`config.mk`:
```
export PLATFORM = asap7
export DESIGN_NAME = fault_event_logger_flat
export DESIGN_NICKNAME = d
export VERILOG_FILES = /design/src/rtl/fault_event_logger_if.sv /design/src/rtl/fault_event_logger.sv /design/src/flat_wrapper.sv
export SDC_FILE = /design/constraint.sdc
export NUM_CORES = 1
export LEC_CHECK = 0
export ABC_AREA = 1
export BUFFER_PORTS_ARGS = -buffer_cell BUFx2_ASAP7_75t_R
export CORE_MARGIN = 2
export CORE_UTILIZATION = 58
export CORNER = BC
export CTS_CLUSTER_DIAMETER = 8
export CTS_CLUSTER_SIZE = 12
export DETAILED_ROUTE_END_ITERATION = 8
export PLACE_DENSITY_LB_ADDON = 0.05
export REMOVE_ABC_BUFFERS = 1
export SLEW_MARGIN = 20
export SYNTH_ARGS = -nofsm -noshare
export SYNTH_HDL_FRONTEND = slang
export SYNTH_SLANG_ARGS = --single-unit
```
`constraint.sdc`:
```
# times in ps, capacitances in fF
create_clock -name clk -period 305 [get_ports clk]
set_input_delay 30.5 -clock clk [delete_from_list [all_inputs] [get_ports clk]]
set_output_delay 30.5 -clock clk [all_outputs]
set_load 5 [all_outputs]
```
`src/rtl/fault_event_logger_if.sv`:
```
// Host-side read port of the fault event logger: FWFT head entry, pop strobe and occupancy.
interface fault_event_logger_if #(
  parameter int DEPTH = 8
);
  localparam int CW = $clog2(DEPTH) + 1;

  logic          rd_en;
  logic          rd_valid;
  logic [2:0]    rd_sev;
  logic [1:0]    rd_chan;
  logic [7:0]    rd_ts;
  logic [CW-1:0] count;

  modport master (
    output rd_en,
    input  rd_valid, rd_sev, rd_chan, rd_ts, count
  );

  modport slave (
    input  rd_en,
    output rd_valid, rd_sev, rd_chan, rd_ts, count
  );
endinterface

```
`src/rtl/fault_event_logger.sv`:
```
// Turns new non-zero classifier reports into queued events, tracks per-channel peak severity, raises alarm.
// Optional macro FAULT_TIMESTAMP_EN adds an 8-bit free-running timestamp stored with each entry.
module fault_event_logger #(
  parameter int DEPTH       = 8,
  parameter int ALARM_LEVEL = 3
) (
  input  logic                clk,
  input  logic                reset_n,
  input  logic [2:0]          sev_in,
  input  logic [1:0]          chan_in,
  input  logic                clr,
  input  logic [1:0]          clr_chan,
  fault_event_logger_if.slave rd_bus,
  output logic                overflow,
  output logic [11:0]         peak_sev,
  output logic                alarm
);
  localparam int AW = $clog2(DEPTH);
  localparam int CW = AW + 1;

  typedef struct packed {
    logic [2:0] sev;
    logic [1:0] chan;
  } entry_t;

  entry_t        mem [DEPTH];
  logic [AW-1:0] wr_ptr;
  logic [AW-1:0] rd_ptr;
  logic [AW-1:0] rd_idx;
  logic [CW-1:0] count_q;
  logic [4:0]    prev;
  logic [2:0]    peak [4];

  logic [2:0] sev_c;
  logic       evt;
  logic       pop;
  logic       full;
  logic       push;
  logic       drop;

  assign sev_c = (sev_in > 3'd4) ? 3'd4 : sev_in;
  assign evt   = (sev_c != 3'd0) && ({sev_c, chan_in} != prev);
  assign pop   = rd_bus.rd_en && (count_q != '0);
  assign full  = (count_q == CW'(DEPTH));
  assign push  = evt && (!full || pop);
  assign drop  = evt && full && !pop;

  // While empty the slot just behind rd_ptr holds the last popped entry, so the head output holds.
  assign rd_idx = (count_q == '0) ? (rd_ptr - AW'(1)) : rd_ptr;

  always_ff @(posedge clk or negedge reset_n) begin
    if (!reset_n) begin
      wr_ptr   <= '0;
      rd_ptr   <= '0;
      count_q  <= '0;
      prev     <= '0;
      overflow <= 1'b0;
      for (int i = 0; i < DEPTH; i++) mem[i] <= '0;
    end else begin
      prev <= {sev_c, chan_in};
      if (push) begin
        mem[wr_ptr] <= '{sev: sev_c, chan: chan_in};
        wr_ptr      <= wr_ptr + AW'(1);
      end
      if (pop) rd_ptr <= rd_ptr + AW'(1);
      case ({push, pop})
        2'b10:   count_q <= count_q + CW'(1);
        2'b01:   count_q <= count_q - CW'(1);
        default: count_q <= count_q;
      endcase
      if (drop)     overflow <= 1'b1;
      else if (clr) overflow <= 1'b0;
    end
  end

  // An event on the cleared channel wins: the peak restarts at the event severity.
  always_ff @(posedge clk or negedge reset_n) begin
    if (!reset_n) begin
      for (int c = 0; c < 4; c++) peak[c] <= '0;
    end else begin
      for (int c = 0; c < 4; c++) begin
        if (evt && (chan_in == 2'(c))) begin
          if (clr && (clr_chan == 2'(c)))  peak[c] <= sev_c;
          else if (sev_c > peak[c])        peak[c] <= sev_c;
        end else if (clr && (clr_chan == 2'(c))) begin
          peak[c] <= '0;
        end
      end
    end
  end

`ifdef FAULT_TIMESTAMP_EN
  logic [7:0] ts_cnt;
  logic [7:0] ts_mem [DEPTH];

  always_ff @(posedge clk or negedge reset_n) begin
    if (!reset_n) begin
      ts_cnt <= '0;
      for (int i = 0; i < DEPTH; i++) ts_mem[i] <= '0;
    end else begin
      ts_cnt <= ts_cnt + 8'd1;
      if (push) ts_mem[wr_ptr] <= ts_cnt;
    end
  end

  assign rd_bus.rd_ts = ts_mem[rd_idx];
`else
  assign rd_bus.rd_ts = 8'd0;
`endif

  assign rd_bus.rd_valid = (count_q != '0);
  assign rd_bus.rd_sev   = mem[rd_idx].sev;
  assign rd_bus.rd_chan  = mem[rd_idx].chan;
  assign rd_bus.count    = count_q;

  always_comb begin
    alarm = 1'b0;
    for (int c = 0; c < 4; c++) begin
      peak_sev[3*c +: 3] = peak[c];
      if (peak[c] >= 3'(ALARM_LEVEL)) alarm = 1'b1;
    end
  end
endmodule

```
`src/flat_wrapper.sv`:
```
// flat-port wrapper written by rule: the top's interface ports become plain ports
module fault_event_logger_flat 
#(
  parameter int DEPTH       = 8,
  parameter int ALARM_LEVEL = 3
)
  (clk, reset_n, sev_in, chan_in, clr, clr_chan, overflow, peak_sev, alarm, rd_bus_rd_en, rd_bus_rd_valid, rd_bus_rd_sev, rd_bus_rd_chan, rd_bus_rd_ts, rd_bus_count);
  fault_event_logger_if #(.DEPTH(DEPTH)) rd_bus_i ();
  input  logic clk;
  input  logic reset_n;
  input  logic [2:0] sev_in;
  input  logic [1:0] chan_in;
  input  logic clr;
  input  logic [1:0] clr_chan;
  output logic overflow;
  output logic [11:0] peak_sev;
  output logic alarm;
  input wire logic [$bits(rd_bus_i.rd_en)-1:0] rd_bus_rd_en;
  output wire logic [$bits(rd_bus_i.rd_valid)-1:0] rd_bus_rd_valid;
  output wire logic [$bits(rd_bus_i.rd_sev)-1:0] rd_bus_rd_sev;
  output wire logic [$bits(rd_bus_i.rd_chan)-1:0] rd_bus_rd_chan;
  output wire logic [$bits(rd_bus_i.rd_ts)-1:0] rd_bus_rd_ts;
  output wire logic [$bits(rd_bus_i.count)-1:0] rd_bus_count;
  assign rd_bus_i.rd_en = rd_bus_rd_en;
  assign rd_bus_rd_valid = rd_bus_i.rd_valid;
  assign rd_bus_rd_sev = rd_bus_i.rd_sev;
  assign rd_bus_rd_chan = rd_bus_i.rd_chan;
  assign rd_bus_rd_ts = rd_bus_i.rd_ts;
  assign rd_bus_count = rd_bus_i.count;
  fault_event_logger #(.DEPTH(DEPTH), .ALARM_LEVEL(ALARM_LEVEL)) u_core (.clk(clk), .reset_n(reset_n), .sev_in(sev_in), .chan_in(chan_in), .clr(clr), .clr_chan(clr_chan), .rd_bus(rd_bus_i), .overflow(overflow), .peak_sev(peak_sev), .alarm(alarm));
endmodule
```
==> summary.txt, run 1 <==
STA
  • Fin. Hold Viols: 0
  • Fmax: 3.327 GHz
  • # setup viols final: 0
  • RSZ-0062 raised after global routing: yes
  • Slew @ Worst Pin: 116.6 ps
  • Final Max Slew Viols: 0
  • Relative slew margins: 63.57%
  • Crit share post-route: 98.56%
  • Final Skew: between 5 and 6 ps
  • Final worst path period need: 300.6 ps
  • Setup_tns: 0 ps

Route
  • Vias per cell: 6.555
  • Number of routed nets with antenna violations: 0
  • Avg WL per Cell: 1.950 um
  • Routed WL: between 1 and 1.5 mm
  • Drt drc: 0
  • DR vias: 3966
  • Total iterations of the first detailed-routing run: 4
  • First DRT Iteration DRCs: 85

Setup path
  • Worst setup EP type: primary output
  • Crit Path Class: flop to primary output
  • Crit start category: flop
  • Req. time, crit path: 275 ps
  • Critical Path AT: 270 ps
  • CP Max Fanout: 30

Synth
  • Synth async-reset ratio: 100.0%
  • Post-synth top flop: DFFASRHQNx1
  • Synth warn: 1
  • Count leader, synth: DFFASRHQNx1
  • Post-Syn Area per Cell: around 0.15 um2
  • Part of the Yosys area used for sequential elements: between 40% and 50%
  • Post-synthesis instance total: just over 400
  • Cell area after synthesis: roughly 60 um2
  • Register bit count reported by yosys: 68
  • Post-synthesis cell type count: 34
  • Top post-synthesis cells by area: DFFASRHQNx1 (43%), NAND2x1 (9.1%), OAI21x1 (8.1%)
  • Top post-synthesis cells by count: DFFASRHQNx1 (68), NAND2x1 (63), INVx1 (49)
  • Synth area leader: DFFASRHQNx1
  • Synth top area share: between 40% and 50%

Pwr
  • Power Density: about 28000 nW/um2
  • Peak supply drop: about 11 mV
  • Leak Pwr: 0.03356 uW
  • Power Total: approximately 2000 uW

Die
  • Initial Utilization: 59.73%
  • Boundary Pins: 43
  • Core area: a little over 100 um2
  • Die X: 14.19 um
  • Die area: approximately 200 um2
  • Row Count: 37
  • Die Y: 14.19 um

CTS
  • Clock Latency Late Sink: roughly 47 ps
  • TritonCTS clock tree: built
  • Clock sinks: 68
  • Reg clk slew, reported paths: 25 ps
  • CTS H-tree depth: 3
  • Max Root-Sink Buffers: 2
  • TritonCTS buffer count: 9
  • Clock root cell: BUFx2

Finish
  • Fillers: 538
  • Ant diodes: 0
  • Final Util: 69.46%
  • Fin cells: 605
  • Share of cells above drive strength 1: 26.55%
  • Multi-input logic area: 30.71 um2
  • Layout Area Growth over Synthesis: 16.28%
  • Reg area: around 26 um2
  • Fin nets: around 540

GRT
  • Largest net degree at the start of global routing: 38
  • Gr usage total: about 7.4%
  • GRT overflow: 0
  • Global-route wire length before repair: 1.896 mm
  • Vias in the first global route: 3681

Job
  • Max-cap viol count: 0

Placement
  • Port bufs: 34
  • Final Wtd Congestion: 0.5691
  • Post-DP HPWL: 873.1 um
  • Placed Instances: 580

Min path
  • HP Class: input pin to flop

Run status
  • Status: finished, final reports clean
worst paths after layout:
check	startpoint	end	slack (ps)	depth (start not counted)
worst max register to register	u_core.rd_bus.count[2]	u_core.mem[33]	50	8
max in group asynchronous	reset_n	u_core.prev[0]	227	3
worst max-delay path	u_core.rd_bus.count[0]	rd_bus_rd_sev[0]	4	9
worst min register to register	u_core.mem[0]	u_core.mem[0]	37	1
min in group asynchronous	reset_n	u_core.mem[32]	7	2
worst min-delay path	clr	u_core.overflow	5	3
critical path, cell delays in order, from the launching register on:
cell         delay [ps]
DFFASRHQNx1          48
AND3x4               27
NAND2x2              15
XOR2x2               29
BUFx10               19
NOR2x1               14
AOI211x1             15
OAI21x1              10
NAND2x1               9
BUFx2                20
cells in the final DEF, fill, tap and decap left out, types with 5 or more instances in the layout:
| master | Yosys | routed |
|---|---|---|
| OA21x2 | 21 | 21 |
| BUFx3 | 1 | 12 |
| INVx1 | 49 | 49 |
| AOI21x1 | 6 | 6 |
| TIEHIx1 | 1 | 68 |
| OR4x1 | 10 | 10 |
| NAND2x2 | 6 | 7 |
| NOR2x1 | 23 | 21 |
| AND2x2 | 14 | 14 |
| TIELOx1 | 1 | 8 |
| OAI21x1 | 42 | 42 |
| AOI211x1 | 20 | 20 |
| NAND3x1 | 5 | 5 |
| AO21x1 | 6 | 6 |
| AND3x1 | 12 | 12 |
| XNOR2x2 | 5 | 5 |
| XOR2x2 | 13 | 13 |
| NOR2x2 | 3 | 5 |
| BUFx2 | 19 | 46 |
| NAND2x1 | 63 | 62 |
| DFFASRHQNx1 | 68 | 68 |
per-layer routing:
| metal | routed length, um | global-route usage (%) | part of all wire, % |
|---|---|---|---|
| M7 | 0 | 0 | 0 |
| M6 | 0 | 0 | 0 |
| M5 | 29 | 1.667 | 2.5 |
| M4 | 118 | 2.521 | 10 |
| M3 | 593 | 14.96 | 50 |
| M2 | 439 | 17.02 | 37 |
kinds of logic after synthesis:
| group | Yosys count | synth area share [%] |
|---|---|---|
| flops | 68 | 42.78 |
| fa+ha+maj | 5 | 1.210 |
| simple gates | 144 | 23.35 |
| other cells | 2 | 0.1452 |
| xor+xnor | 18 | 4.791 |
| buf+inv | 73 | 6.581 |
| compound gates | 102 | 21.15 |
final cells by class:
class                      count  area share (%)
clock inverter                 2          0.2289
inverter                      52           3.350
tie                           76           4.744
clock buffer                  14           2.143
timing repair buffer          50           5.847
tap                           74           3.079
sequential                    68           36.79
multi-input combinational    269           43.82
sequential cells by signal (all words and copies together), names as in the netlist:
signal,cells
u_core.mem,40
u_core.peak_sev,12
u_core.prev,5
u_core.rd_bus.count,4
u_core.rd_ptr,3
u_core.wr_ptr,3
u_core.overflow,1
stage by stage:
step	instance area (um2)	setup slack, ps	hold WS, ps
5_1_grt	70.07	-0.9330	2.172
4_1_cts	69.42	2.550	2.990
2_1_floorplan	61.88	20.28	13.60
3_5_place_dp	67.24	36.40	37.03
3_3_place_gp	67.24	38.71	37.01
6_report	70.07	4.404	4.893
power breakdown:
part	internal, uW	switching [uW]	total [uW]
sequential	498	106	603
combinational	469	645	1110
clock	118	124	242
what timing repair did:
item	4_1_cts	5_1_grt
hold endpoints to repair	8	0
resized for setup	1	8
pin swaps	0	5
setup buffers	1	3
hold buffers	5	0
setup endpoints to repair	5	5
Power figures use the tool's default switching activity.
==> inputs of run 2 (changes only) <==
- BUFFER_PORTS_ARGS: -buffer_cell BUFx2_ASAP7_75t_R -> -buffer_cell BUFx4_ASAP7_75t_R
- CORE_MARGIN: 2 -> not set
- clock period: 305 -> 308 ps (I/O delays scaled with it)
==> run 2 against run 1 <==
  * First-iteration DRC count shrank 11%
  * Clock power shrank 5%
  * Register-to-register slack lost 9 ps
  * Sequential power shrank 1%
==> summary.txt, run 2 (same netlist as run 1, synthesis figures left out) <==
Finish
  • Share of cells above drive strength 1: 26.00% (was 26.55%)
  • Max reg flops: 40 (unchanged)
  • Commonest cells after routing, fill and taps aside: DFFASRHQNx1 (68), TIEHIx1 (68), NAND2x1 (62) (unchanged)
  • Fin nets: 534 (was 538)
  • Ant diodes: 0 (unchanged)
  • Layout Area Growth over Synthesis: 16.94% (was 16.28%)
  • Final Util: 69.48% (was 69.46%)
  • Register name with the most flops: u_core.mem (unchanged)

STA
  • # setup viols final: 0 (unchanged)
  • Fmax: 3.297 GHz
  • Final Skew: 3.932 ps (was 5.003 ps)
  • Slew @ Worst Pin: 168.3 ps (was 116.6 ps)
  • Worst hold slack: 4.628 ps (was 4.893 ps)
  • Crit share post-route: a little over nine tenths
  • Final worst path period need: 303.3 ps
  • Final Max Slew Viols: 0 (unchanged)
  • Fin. Hold Viols: 0 (unchanged)
  • Relative slew margins: 47.40% (was 63.57%)

CTS
  • Clock sinks: 68 (unchanged)
  • Clock root cell: BUFx2 (unchanged)
  • TritonCTS buffer count: 9 (unchanged)
  • Clock Latency Late Sink: 46 ps (was 47 ps)
  • Reg clk slew, reported paths: 25 ps (about the same)
  • Max Root-Sink Buffers: 2 (unchanged)
  • TritonCTS clock tree: built (unchanged)
  • CTS H-tree depth: 3 (unchanged)

Setup path
  • Crit-path cells: AND3x4 -> NAND2x2 -> XOR2x2 -> BUFx10 -> AOI211x1 -> OAI21x1 -> NAND2x1 -> BUFx4 (was AND3x4 -> NAND2x2 -> XOR2x2 -> BUFx10 -> NOR2x1 -> AOI211x1 -> OAI21x1 -> NAND2x1 -> BUFx2)
  • Crit Path Class: flop to primary output (unchanged)
  • Critical Path AT: 273 ps (was 270 ps)
  • Req. time, crit path: 277 ps (was 275 ps)
  • Worst path slowest cell: DFFASRHQNx1 (unchanged)
  • Crit start category: flop (unchanged)
  • Worst setup EP type: primary output (unchanged)
  • CP max stage delay: 48 ps (about the same)
  • CP Max Fanout: 30 (unchanged)

Die
  • Core area: 101.4 um2 (was 100.9 um2)
  • Die X: 12.19 um (was 14.19 um)
  • Row Count: 37 (unchanged)
  • Initial Utilization: 59.42% (was 59.73%)
  • Boundary Pins: 43 (unchanged)
  • Die area: 148.6 um2 (was 201.4 um2)
  • Die Y: 12.19 um (was 14.19 um)

Pwr
  • Leak Pwr: 0.03405 uW (was 0.03356 uW)
  • Power Total: 1941 uW (was 1959 uW)
  • Power Density: 27540 nW/um2 (was 27950 nW/um2)
  • Peak supply drop: 11.07 mV (was 11.28 mV)

Route
  • DR vias: 3946 (was 3966)
  • Number of routed nets with antenna violations: 0 (unchanged)
  • Total iterations of the first detailed-routing run: 3 (was 4)
  • Drt drc: 0 (unchanged)
  • Routed WL: 1.117 mm (was 1.180 mm)
  • First DRT Iteration DRCs: 76 (was 85)
  • Vias per cell: 6.566 (was 6.555)
  • Avg WL per Cell: 1.859 um (was 1.950 um)

Placement
  • Port bufs: 34 (unchanged)
  • Post-DP HPWL: 803.7 um (was 873.1 um)
  • Final Wtd Congestion: 0.5515 (was 0.5691)

Min path
  • HP Class: input pin to async pin (was input pin to flop)

GRT
  • Global-route wire length before repair: 1.846 mm (was 1.896 mm)
  • Gr usage total: 9.746% (was 7.413%)
  • Largest net degree at the start of global routing: 69 (was 38)
  • Vias in the first global route: 3742 (was 3681)
  • GRT overflow: 0 (unchanged)

Job
  • Max-cap viol count: 0 (unchanged)

Run status
  • Status: finished, final reports clean (unchanged)
-- run 2: changes by cell type in the layout (fill, tap and decap cells not counted), sizes merged --
cell	before	now
INV	54	52
BUF	64	62
-- run 2: report_power, final --
part / switching (uW) / internal (uW) / leakage (uW)
clock network: 113 / 116 / 0.00121
registers: 102 / 493 / 0.00786
logic: 632 / 484 / 0.0250
total: 848 / 1090 / 0.0340
-- run 2: through the flow --
stage | area, um2 | setup WS [ps] | setup TNS [ps] | cells
global route | 70.47 | -3.111 | -9.414 | 601
floorplan | 61.88 | 22.98 | 0 | 465
detailed placement | 67.91 | 34.19 | 0 | 577
global placement | 67.91 | 38.88 | 0 | 577
finish | 70.47 | 4.697 | 0 | 601
CTS | 70.00 | 3.803 | 0 | 598
-- run 2: worst paths after layout --
check | startpoint | end | slack [ps] | depth (start not counted)
hold / removal | reset_n | u_core.rd_bus.count[0] | 5 | 2
max in group asynchronous | reset_n | u_core.mem[24] | 247 | 2
setup reg to reg | u_core.rd_bus.count[2] | u_core.rd_bus.count[2] | 41 | 11
min in group clk | chan_in[1] | u_core.prev[1] | 6 | 2
hold reg to reg | u_core.mem[3] | u_core.mem[3] | 38 | 1
setup / recovery | u_core.rd_bus.count[0] | rd_bus_rd_sev[2] | 5 | 8
-- run 2: worst max-delay path, delay by kind of cell, from the launching register on --
family	cells	cell delay [ps]
and+or+nand+nor	3	46
DFF	1	48
xor gates and xnor gates	1	26
buffers and inverters	2	41
AOI/OAI and AO/OA	2	44
-- run 2: area by class of cell --
cell class	count	area [um2]
Clock buffer	16	1.633
Fill cell	530	30.95
Inverter	52	2.362
Multi-Input combinational cell	269	30.65
Sequential cell	68	25.78
Tap cell	74	2.158
Tie cell	76	3.324
Timing Repair Buffer	46	4.564
-- run 2: per-layer routing --
| layer | up-vias | wire (um) | share of wire [%] | track usage, % |
|---|---|---|---|---|
| M7 | - | 0 | 0 | 0 |
| M6 | 0 | 0 | 0 | 0 |
| M5 | 0 | 20 | 1.8 | 2.294 |
| M4 | 28 | 94 | 8.4 | 3.101 |
| M3 | 201 | 580 | 52 | 19.89 |
| M2 | 2230 | 423 | 38 | 22.43 |
| M1 | 1487 | - | - | - |
-- run 2: timing repair --
action	CTS	global route
pin swaps	0	4
gates resized for setup	2	3
gates cloned	0	0
hold endpoints to repair	4	2
endpoints found under the setup margin	5	5
setup buffers	1	2
hold buffers	4	1
==> inputs of run 3 (changes only) <==
- CORE_UTILIZATION: 58 -> 54
- GPL_TIMING_DRIVEN: not set -> 0
- clock period: 308 -> 245 ps (I/O delays scaled with it)
==> run 3 against run 2 <==
  * The run now ends with negative hold slack, negative setup slack unresolved
  * First-iteration DRC count rose by 55%
  * Clock skew rose by 0.29 ps
  * Worst setup slack got worse by 39 ps
  * Clock-buffer cell count fell by 2
  * Utilization fell by 2.4 points
  * Design area rose by 2.9%
  * Critical endpoint is now rd_bus_rd_sev[1]
  * Largest power group unchanged
==> summary.txt, run 3 (same netlist as run 1, synthesis figures left out) <==
Die
  • Die area: 157.8 um2 (was 148.6 um2)
  • Row Count: 38 (was 37)
  • Boundary Pins: 43 (unchanged)
  • Die Y: 12.56 um (was 12.19 um)
  • Die X: 12.56 um (was 12.19 um)
  • Core area: 108.0 um2 (was 101.4 um2)
  • Initial Utilization: 55.78% (was 59.42%)

Pwr
  • Power Density: 35300 nW/um2 (was 27540 nW/um2)
  • Leak Pwr: 0.03602 uW (was 0.03405 uW)
  • Power Total: 2559 uW (was 1941 uW)
  • Peak supply drop: 21.96 mV (was 11.07 mV)

STA
  • Crit share post-route: 114.1%
  • Fin. Hold Viols: 1 (was 0)
  • # setup viols final: 5 (was 0)
  • Final Max Slew Viols: 0 (unchanged)
  • Final Skew: 4.222 ps (was 3.932 ps)
  • Worst hold slack: -0.4074 ps (was 4.628 ps)
  • Slew @ Worst Pin: 153.9 ps (was 168.3 ps)
  • Fmax: 3.578 GHz
  • Final worst path period need: 279.5 ps
  • Relative slew margins: 51.91% (was 47.40%)
  • Final setup margin: -34.51 ps (was 4.697 ps)
  • RSZ-0062 raised after global routing: yes

GRT
  • Gr usage total: 9.163% (was 9.746%)
  • Vias in the first global route: 3680 (was 3742)
  • Global-route wire length before repair: 1.866 mm (was 1.846 mm)
  • Largest net degree at the start of global routing: 69 (unchanged)
  • GRT overflow: 0 (unchanged)

Setup path
  • Crit start category: flop (unchanged)
  • Req. time, crit path: 221 ps (was 277 ps)
  • Reg2reg path depth: 10 (was 11)
  • Worst setup EP type: primary output (unchanged)
  • R2R Path End: u_core.rd_bus.count[2] (unchanged)
  • R2R setup slack: 8 ps (was 41 ps)
  • CP Max Fanout: 10 (was 30)
  • Critical Path AT: 255 ps (was 273 ps)
  • Crit Reg-Reg Startpoint: u_core.rd_bus.count[1] (was u_core.rd_bus.count[2])
  • Crit Path Class: flop to primary output (unchanged)

Min path
  • HP Class: input pin to async pin (unchanged)

Route
  • First DRT Iteration DRCs: 118 (was 76)
  • Drt drc: 0 (unchanged)
  • Wire length on M3: 581 um (was 580 um)
  • M4 wire len: 100 um (was 94 um)
  • Routed WL: 1.148 mm (was 1.117 mm)
  • Vias per cell: 6.518 (was 6.566)
  • Number of routed nets with antenna violations: 0 (unchanged)
  • M2 wire length: 444 um (was 423 um)
  • Avg WL per Cell: 1.858 um (was 1.859 um)
  • DR vias: 4028 (was 3946)
  • Total iterations of the first detailed-routing run: 2 (was 3)

Job
  • Max-cap viol count: 0 (unchanged)

Placement
  • Final Wtd Congestion: 0.5403 (was 0.5515)
  • Port bufs: 34 (unchanged)
  • Post-DP HPWL: 784.6 um (was 803.7 um)

Finish
  • Layout Area Growth over Synthesis: 20.28% (was 16.94%)
  • Commonest cells after routing, fill and taps aside: DFFASRHQNx1 (68), TIEHIx1 (68), NAND2x1 (57) (was DFFASRHQNx1 (68), TIEHIx1 (68), NAND2x1 (62))
  • Register name with the most flops: u_core.mem (unchanged)
  • Share of cells above drive strength 1: 28.97% (was 26.00%)
  • Ant diodes: 0 (unchanged)
  • Max reg flops: 40 (unchanged)
  • Final Util: 67.09% (was 69.48%)
  • Fin nets: 549 (was 534)

CTS
  • TritonCTS buffer count: 9 (unchanged)
  • Clock root cell: BUFx2 (unchanged)
  • Max Root-Sink Buffers: 2 (unchanged)
  • Reg clk slew, reported paths: 25 ps (about the same)
  • CTS H-tree depth: 3 (unchanged)
  • TritonCTS clock tree: built (unchanged)
  • Clock Latency Late Sink: 46 ps (about the same)
  • Clock sinks: 68 (unchanged)

Run status
  • Failing checks: negative hold slack, negative setup slack
  • Status: complete, but fails checks (was finished, final reports clean)
## run 3: cell count changes in the layout (fill, tap and decap cells not counted), sizes merged
| cell | previous run | this run |
|---|---|---|
| BUF | 62 | 73 |
| INV | 52 | 55 |
| XOR2 | 13 | 14 |
## run 3: what timing repair did
item                       4_1_cts  5_1_grt
gates cloned                     2        1
setup buffers                   15        1
gates resized for setup         20        4
setup endpoints to repair       48        6
pin swaps                       15        5
hold endpoints to repair         9        0
hold buffers                     8        0
## run 3: power breakdown
| part | total, uW | internal [uW] | switching [uW] |
|---|---|---|---|
| logic | 1510 | 686 | 823 |
| clock network | 291 | 138 | 153 |
| registers | 758 | 620 | 138 |
| total | 2560 | 1440 | 1110 |
## run 3: per-layer routing
layer / vias up / global-route usage [%] / share of wire [%]
M1: 1518 / - / -
M2: 2284 / 22.21 / 39
M3: 201 / 18.19 / 51
M4: 25 / 2.219 / 8.7
M5: 0 / 2.290 / 1.8
M6: 0 / 0 / 0
M7: - / 0 / 0
## run 3: worst max path at each step
stage / from / slack, ps / to
after global routing: u_core.rd_bus.count[0] / -45 / rd_bus_rd_sev[0]
after detailed placement: u_core.rd_bus.count[2] / -64 / rd_bus_rd_sev[2]
after global placement: u_core.rd_bus.count[2] / -63 / rd_bus_rd_chan[1]
after floorplan: u_core.rd_bus.count[2] / -34 / rd_bus_rd_chan[0]
final: u_core.rd_bus.count[0] / -35 / rd_bus_rd_sev[1]
after CTS: u_core.rd_bus.count[0] / -35 / rd_bus_rd_chan[1]
## run 3: stage by stage
| stage | cell area (um2) | worst slack (ps) | std cells | setup TNS, ps | hold slack (ps) |
|---|---|---|---|---|---|
| final | 72.48 | -34.51 | 618 | -164.9 | -0.4074 |
| after global routing | 72.48 | -45.35 | 618 | -221.9 | 0.7894 |
| after CTS | 72.23 | -35.36 | 616 | -171.2 | 3.163 |
| after detailed placement | 67.56 | -64.17 | 575 | -1430 | 37.32 |
| after global placement | 67.56 | -63.13 | 575 | -1394 | 36.76 |
| after floorplan | 61.88 | -33.72 | 465 | -187.1 | 7.597 |
## run 3: final cells by class
class / count / area, um2
Multi-Input combinational cell: 270 / 31.10
Sequential cell: 68 / 25.78
Tap cell: 76 / 2.216
Inverter: 52 / 2.391
Timing Repair inverter: 1 / 0.05832
Clock buffer: 14 / 1.443
Timing Repair Buffer: 59 / 5.992
Tie cell: 76 / 3.324
Clock inverter: 2 / 0.1750
Fill cell: 578 / 35.56
## run 3: worst max-delay path, stage by stage, from the launching register on
cell and delay [ps]:
DFFASRHQNx1 47, AND3x4 26, NAND2x2 17, BUFx3 18
OAI21x1 17, BUFx6f 23, AOI211x1 16, OAI21x1 10
NAND2x1 13, BUFx6f 15
